<file path="config.mk">
export PLATFORM = ihp-sg13g2
export DESIGN_NAME = cpu_trace_serializer
export DESIGN_NICKNAME = d
export VERILOG_FILES = /design/src/rtl/cpu_trace_pkg.sv /design/src/rtl/trace_fifo.sv /design/src/rtl/cpu_trace_serializer.sv
export SDC_FILE = /design/constraint.sdc
export NUM_CORES = 1
export LEC_CHECK = 0
export ABC_AREA = 1
export BUFFER_PORTS_ARGS = -buffer_cell sg13g2_buf_2
export CAP_MARGIN = 20
export CELL_PAD_IN_SITES_DETAIL_PLACEMENT = 2
export CELL_PAD_IN_SITES_GLOBAL_PLACEMENT = 2
export CORE_ASPECT_RATIO = 2
export CORE_MARGIN = 22
export CORE_UTILIZATION = 45
export DETAILED_ROUTE_END_ITERATION = 10
export PLACE_DENSITY = 0.93
export SLEW_MARGIN = 40
export SYNTH_ARGS = -nofsm -noshare
export SYNTH_HDL_FRONTEND = slang
export SYNTH_SLANG_ARGS = --single-unit
export TNS_END_PERCENT = 5
</file>
<file path="constraint.sdc">
create_clock -name clk -period 2.52 [get_ports clk]
set_input_delay 0.378 -clock clk [delete_from_list [all_inputs] [get_ports clk]]
set_output_delay 0.378 -clock clk [all_outputs]
set_load 0.02 [all_outputs]
</file>
<file path="src/rtl/cpu_trace_pkg.sv">
// Shared types for the CPU trace serializer: the trace record layout, flag bit
// positions and the capture/transmit state encodings.
package cpu_trace_pkg;

  localparam int RECORD_BYTES = 6;
  localparam int BYTE_W       = 8;
  localparam int RECORD_W     = RECORD_BYTES * BYTE_W;
  localparam int FLAG_CARRY   = 0;
  localparam int FLAG_BORROW  = 1;

  // pc sits in the top byte so the record shifts out MSB byte first
  typedef struct packed {
    logic [7:0] pc;
    logic [7:0] opcode;
    logic [7:0] operand_a;
    logic [7:0] operand_b;
    logic [7:0] result;
    logic [7:0] flags;
  } trace_rec_t;

  typedef enum logic {
    CAP_IDLE,
    CAP_GAP
  } cap_state_t;

  typedef enum logic [2:0] {
    TX_IDLE,
    TX_START,
    TX_DATA,
    TX_PARITY,
    TX_STOP
  } tx_state_t;

  function automatic logic even_parity(input logic [7:0] b);
    return ^b;
  endfunction

endpackage

</file>
<file path="src/rtl/trace_fifo.sv">
// Record FIFO for the trace serializer; pointers carry an extra wrap bit so
// full and empty are distinguishable without a separate counter.
module trace_fifo #(
  parameter int DEPTH  = 8,
  parameter int DATA_W = 48
) (
  input  logic              clk,
  input  logic              rst,
  input  logic              wr_en,
  input  logic [DATA_W-1:0] wr_data,
  input  logic              rd_en,
  output logic [DATA_W-1:0] rd_data,
  output logic              full,
  output logic              empty
);

  localparam int AW = $clog2(DEPTH);
  localparam logic [AW:0] PTR_ONE = 1;

  logic [DATA_W-1:0] mem [DEPTH];
  logic [AW:0]       wr_ptr;
  logic [AW:0]       rd_ptr;
  logic              do_wr;
  logic              do_rd;

  assign full    = (wr_ptr[AW] != rd_ptr[AW]) && (wr_ptr[AW-1:0] == rd_ptr[AW-1:0]);
  assign empty   = (wr_ptr == rd_ptr);
  assign do_wr   = wr_en && !full;
  assign do_rd   = rd_en && !empty;
  assign rd_data = mem[rd_ptr[AW-1:0]];

  always_ff @(posedge clk) begin
    if (rst) begin
      wr_ptr <= '0;
      rd_ptr <= '0;
    end else begin
      if (do_wr) wr_ptr <= wr_ptr + PTR_ONE;
      if (do_rd) rd_ptr <= rd_ptr + PTR_ONE;
    end
  end

  always_ff @(posedge clk) begin
    if (do_wr) mem[wr_ptr[AW-1:0]] <= wr_data;
  end

endmodule

</file>
<file path="src/rtl/cpu_trace_serializer.sv">
// Captures CPU result records into a FIFO and streams them as framed UART-style
// bytes on tx. Define TRACE_PARITY_EN to append an even-parity bit to each byte.
module cpu_trace_serializer
  import cpu_trace_pkg::*;
#(
  parameter int DEPTH        = 8,
  parameter int CLKS_PER_BIT = 16,
  parameter int GAP_CYCLES   = 4
) (
  input  logic       clk,
  input  logic       rst,
  input  logic       result_ready,
  input  logic [7:0] pc_in,
  input  logic [7:0] opcode_in,
  input  logic [7:0] operand_a_in,
  input  logic [7:0] operand_b_in,
  input  logic [7:0] result_in,
  input  logic       carry_in,
  input  logic       borrow_in,
  output logic       next_out,
  output logic       tx,
  output logic       busy,
  output logic       fifo_full
);

  localparam int BAUD_W = $clog2(CLKS_PER_BIT);
  localparam int GAP_W  = $clog2(GAP_CYCLES + 1);
  localparam logic [BAUD_W-1:0] BAUD_LAST = BAUD_W'(CLKS_PER_BIT - 1);
  localparam logic [GAP_W-1:0]  GAP_LAST  = GAP_W'(GAP_CYCLES - 1);
  localparam logic [2:0]        LAST_BYTE = 3'(RECORD_BYTES - 1);
`ifdef TRACE_PARITY_EN
  localparam tx_state_t AFTER_DATA = TX_PARITY;
`else
  localparam tx_state_t AFTER_DATA = TX_STOP;
`endif

  cap_state_t          cap_state, cap_next;
  logic [GAP_W-1:0]    gap_cnt;
  logic                wr_en;
  trace_rec_t          cap_rec;

  tx_state_t           tx_state, tx_next;
  logic [BAUD_W-1:0]   baud_cnt;
  logic                baud_wrap;
  logic [2:0]          bit_cnt;
  logic [2:0]          byte_idx;
  logic                pop;
  logic [RECORD_W-1:0] shift_reg;
  logic [RECORD_W-1:0] rd_data;
  logic [7:0]          cur_byte;
  logic                fifo_empty;

  always_comb begin
    cap_rec = '{pc: pc_in, opcode: opcode_in, operand_a: operand_a_in,
                operand_b: operand_b_in, result: result_in, flags: 8'h00};
    cap_rec.flags[FLAG_CARRY]  = carry_in;
    cap_rec.flags[FLAG_BORROW] = borrow_in;
  end

  trace_fifo #(
    .DEPTH  (DEPTH),
    .DATA_W (RECORD_W)
  ) u_fifo (
    .clk     (clk),
    .rst     (rst),
    .wr_en   (wr_en),
    .wr_data (cap_rec),
    .rd_en   (pop),
    .rd_data (rd_data),
    .full    (fifo_full),
    .empty   (fifo_empty)
  );

  // Capture side: acknowledge in the accepting cycle, then hold off for the gap
  always_comb begin
    cap_next = cap_state;
    wr_en    = 1'b0;
    case (cap_state)
      CAP_IDLE: begin
        if (result_ready && !fifo_full && !rst) begin
          wr_en    = 1'b1;
          cap_next = CAP_GAP;
        end
      end
      CAP_GAP: begin
        if (gap_cnt == GAP_LAST) cap_next = CAP_IDLE;
      end
      default: cap_next = CAP_IDLE;
    endcase
  end

  assign next_out = wr_en;

  always_ff @(posedge clk) begin
    if (rst) begin
      cap_state <= CAP_IDLE;
      gap_cnt   <= '0;
    end else begin
      cap_state <= cap_next;
      if (cap_state == CAP_GAP && gap_cnt != GAP_LAST) gap_cnt <= gap_cnt + 1'b1;
      else                                             gap_cnt <= '0;
    end
  end

  // Transmit side: current byte is always the top byte of the shift register
  assign baud_wrap = (baud_cnt == BAUD_LAST);
  assign cur_byte  = shift_reg[RECORD_W-1 -: BYTE_W];
  assign busy      = !fifo_empty || (tx_state != TX_IDLE);

  always_comb begin
    tx_next = tx_state;
    pop     = 1'b0;
    tx      = 1'b1;
    case (tx_state)
      TX_IDLE: begin
        if (!fifo_empty) begin
          pop     = 1'b1;
          tx_next = TX_START;
        end
      end
      TX_START: begin
        tx = 1'b0;
        if (baud_wrap) tx_next = TX_DATA;
      end
      TX_DATA: begin
        tx = cur_byte[bit_cnt];
        if (baud_wrap && bit_cnt == 3'd7) tx_next = AFTER_DATA;
      end
`ifdef TRACE_PARITY_EN
      TX_PARITY: begin
        tx = even_parity(cur_byte);
        if (baud_wrap) tx_next = TX_STOP;
      end
`endif
      TX_STOP: begin
        if (baud_wrap) begin
          if (byte_idx != LAST_BYTE) begin
            tx_next = TX_START;
          end else if (!fifo_empty) begin
            pop     = 1'b1;
            tx_next = TX_START;
          end else begin
            tx_next = TX_IDLE;
          end
        end
      end
      default: tx_next = TX_IDLE;
    endcase
  end

  always_ff @(posedge clk) begin
    if (rst) begin
      tx_state <= TX_IDLE;
      baud_cnt <= '0;
      bit_cnt  <= '0;
      byte_idx <= '0;
    end else begin
      tx_state <= tx_next;
      if (tx_state == TX_IDLE || baud_wrap) baud_cnt <= '0;
      else                                  baud_cnt <= baud_cnt + 1'b1;
      if (tx_state == TX_DATA && baud_wrap) bit_cnt <= bit_cnt + 3'd1;
      if (pop)                                   byte_idx <= '0;
      else if (tx_state == TX_STOP && baud_wrap) byte_idx <= byte_idx + 3'd1;
    end
  end

  always_ff @(posedge clk) begin
    if (pop)                                   shift_reg <= rd_data;
    else if (tx_state == TX_STOP && baud_wrap) shift_reg <= shift_reg << BYTE_W;
  end

endmodule

</file>
==> metrics.txt <==
Yosys Warn Count=1; top_reg_cell synth=dfrbpq_1; Max-slew headroom=78.7%; vias in the first global route=approximately 22k; pre-CTS setup slack=0.426 ns; unrepaired setup endpoints after global routing=no; critical path's slowest cell=buf_1; DRT iter0 DRCs=1,703; Max stage delay on crit path=0.32 ns; worst slew pin tran=0.534 ns; post-synth cell types=28; Peak VDD IR=13.1 mV; Final Skew=0.0102 ns; final hold violations=0; synthesized instance count=2,712; GR peak layer=Metal2; CP Cell Sequence=inv_1 > nor2_1 > buf_1 > buf_1 > buf_1 > buf_1 > nand3_1 > nand2_2; routed vias=22.1k; GR Metal3 Demand/Resource=around 16%; max-fanout violation count=0; Top Ports=49; Finished Layout Cells=3,275; Antenna Nets Post-Route=0; count of clock tree sinks=approximately 400; DRC=0; most frequent cell after synthesis=nand2_1; Worst-Skew Late Latency=around 0.30 ns; Metal4 global-route usage=1.78%; Power per Cell Area=about 440 nW/um^2; most instantiated cells after synthesis=630 x nand2_1, 530 x nand3_1, 406 x dfrbpq_1; Max Clk Rate=roughly 0.46 GHz; Total GRT Usage=between 10% and 20%; Area Growth Syn to Fin=12.9%; Overflow after GRT=0; final setup margin=~0.36 ns; Metal2 Use GR=41.4%; Critical Path AT=2.33 ns; Die Y=469 um; Via density=a little under 7; register clock-pin slew on the reported worst setup and hold paths=0.03 ns; Mapped Area=40,700 um^2; Die ar.=121,000 um^2; core area=90,000 um^2; root buffer cell=buf_16; Pleak=2920 nW; setup_tns=0 ns; HP Class=reg2reg; initial core utilization=between 40% and 50%; largest net degree at the start of global routing=9; status=finished clean; post-CTS setup buffers=0; Post-Place Cells=3,209; Worst EP required=2.70 ns; post-synthesis sequential area ratio=48.8%; share of layout cells above drive strength 1=between 10% and 20%; n_taps=0; initial antenna violation count=0; RD Place Congestion=roughly 0.47; CP Class=reg2reg; ranking of synthesized cells by area=dfrbpq_1 49%, nand3_1 12%, nand2_1 11%; Synth area leader=dfrbpq_1; Layout Nets=around 3.3k; placed wire-length estimate=between 80,000 and 90,000 um; max reg flops=336; Longest Clk Path Bufs=3; Die Span X=between 200 and 300 um; CP startpoint kind=flop; Setup crit end kind=flop; CTS buffer count=60; max_cap viols=0; n_diodes=0; port buffer count=48; H-tree Lvls=3; WL per Instance=39.4 um; CTS tree=done; fill count=approximately 5.8k; Syn Area/Cell=15.0 um^2; drt pass-1 iters=5; Routed WL=129,000 um; post-synth top area share=48.8%; #FFs+latches synth=406; fin. max-slew vios=0; Hold-fix buffers, CTS=0; PostCTS Resize Cnt=0; fin crit share=85.6%; Final setup violation count=0; first-pass GRT wire length=190,000 um; Crit path top cell by count=buf_1; peak fanout along the critical path=8; final worst path period need=2.16 ns; std cell rows=112
-- power by group --
group	switching [W]	internal, W
Combinational	0.00280	0.00127
Clock	0.00215	0.00375
Sequential	0.000381	0.00990
-- stage by stage --
stage,hold WS [ns],cell area [um^2],utilization [%],power [W]
global route,0.233,46000,51.1,0.0209
floorplan,0.245,43700,-,0.0128
CTS,0.232,46000,51.1,0.0201
finish,0.273,46000,51.1,0.0203
global placement,0.257,43000,47.8,0.0138
detailed placement,0.265,43000,47.8,0.0140
-- final cells by class --
type                            instances  area (um^2)  area share (%)
Sequential cell                       406        19900            43.2
Multi-Input combinational cell       1990        17100            37.2
Clock buffer                           65         2950            6.41
Tie cell                              406         2950            6.41
Timing Repair Buffer                  357         2810            6.10
Inverter                               50          290           0.631
Clock inverter                          1         7.26          0.0158
-- metal layers --
metal	vias up	wire length, um	share of wire (%)
Metal1	9776	-	-
Metal2	11190	76200	59
Metal3	1098	41700	32
Metal4	0	11100	8.6
Metal5	-	0	0
-- placed cells by master (no fill, tap or decap), drive strengths merged --
cell type and instances:
a21oi 128, a22oi 2, and2 1, and3 2
buf 422, dfrbpq 406, inv 51, nand2 818
nand2b 276, nand3 530, nand4 6, nor2 144
nor2b 6, nor3 12, o21ai 53, tiehi 406
xnor2 8, xor2 4
-- critical path: cells and delay by family (launching register included) --
family	cells	cell delay (ns)
buf+inv	5	1.24
simple gates	3	0.48
flops	1	0.30
-- final timing paths --
path	start	to	slack, ns	cells past startpoint
max	u_fifo.wr_ptr[2]	u_fifo.mem[4][31]	0.36	8
min	baud_cnt[0]	baud_cnt[0]	0.27	1
min reg2reg	baud_cnt[0]	baud_cnt[0]	0.27	1
max reg2reg	u_fifo.wr_ptr[2]	u_fifo.mem[4][31]	0.36	8
-- cell families after synthesis --
family	after synthesis	share of synthesized area [%]
other cells	1	0.0178
compound gates	183	4.08
buf+inv	315	9.17
simple gates	1795	37.5
xor+xnor	12	0.428
flops	406	48.8
No activity file was read; power rests on OpenSTA's default activity.
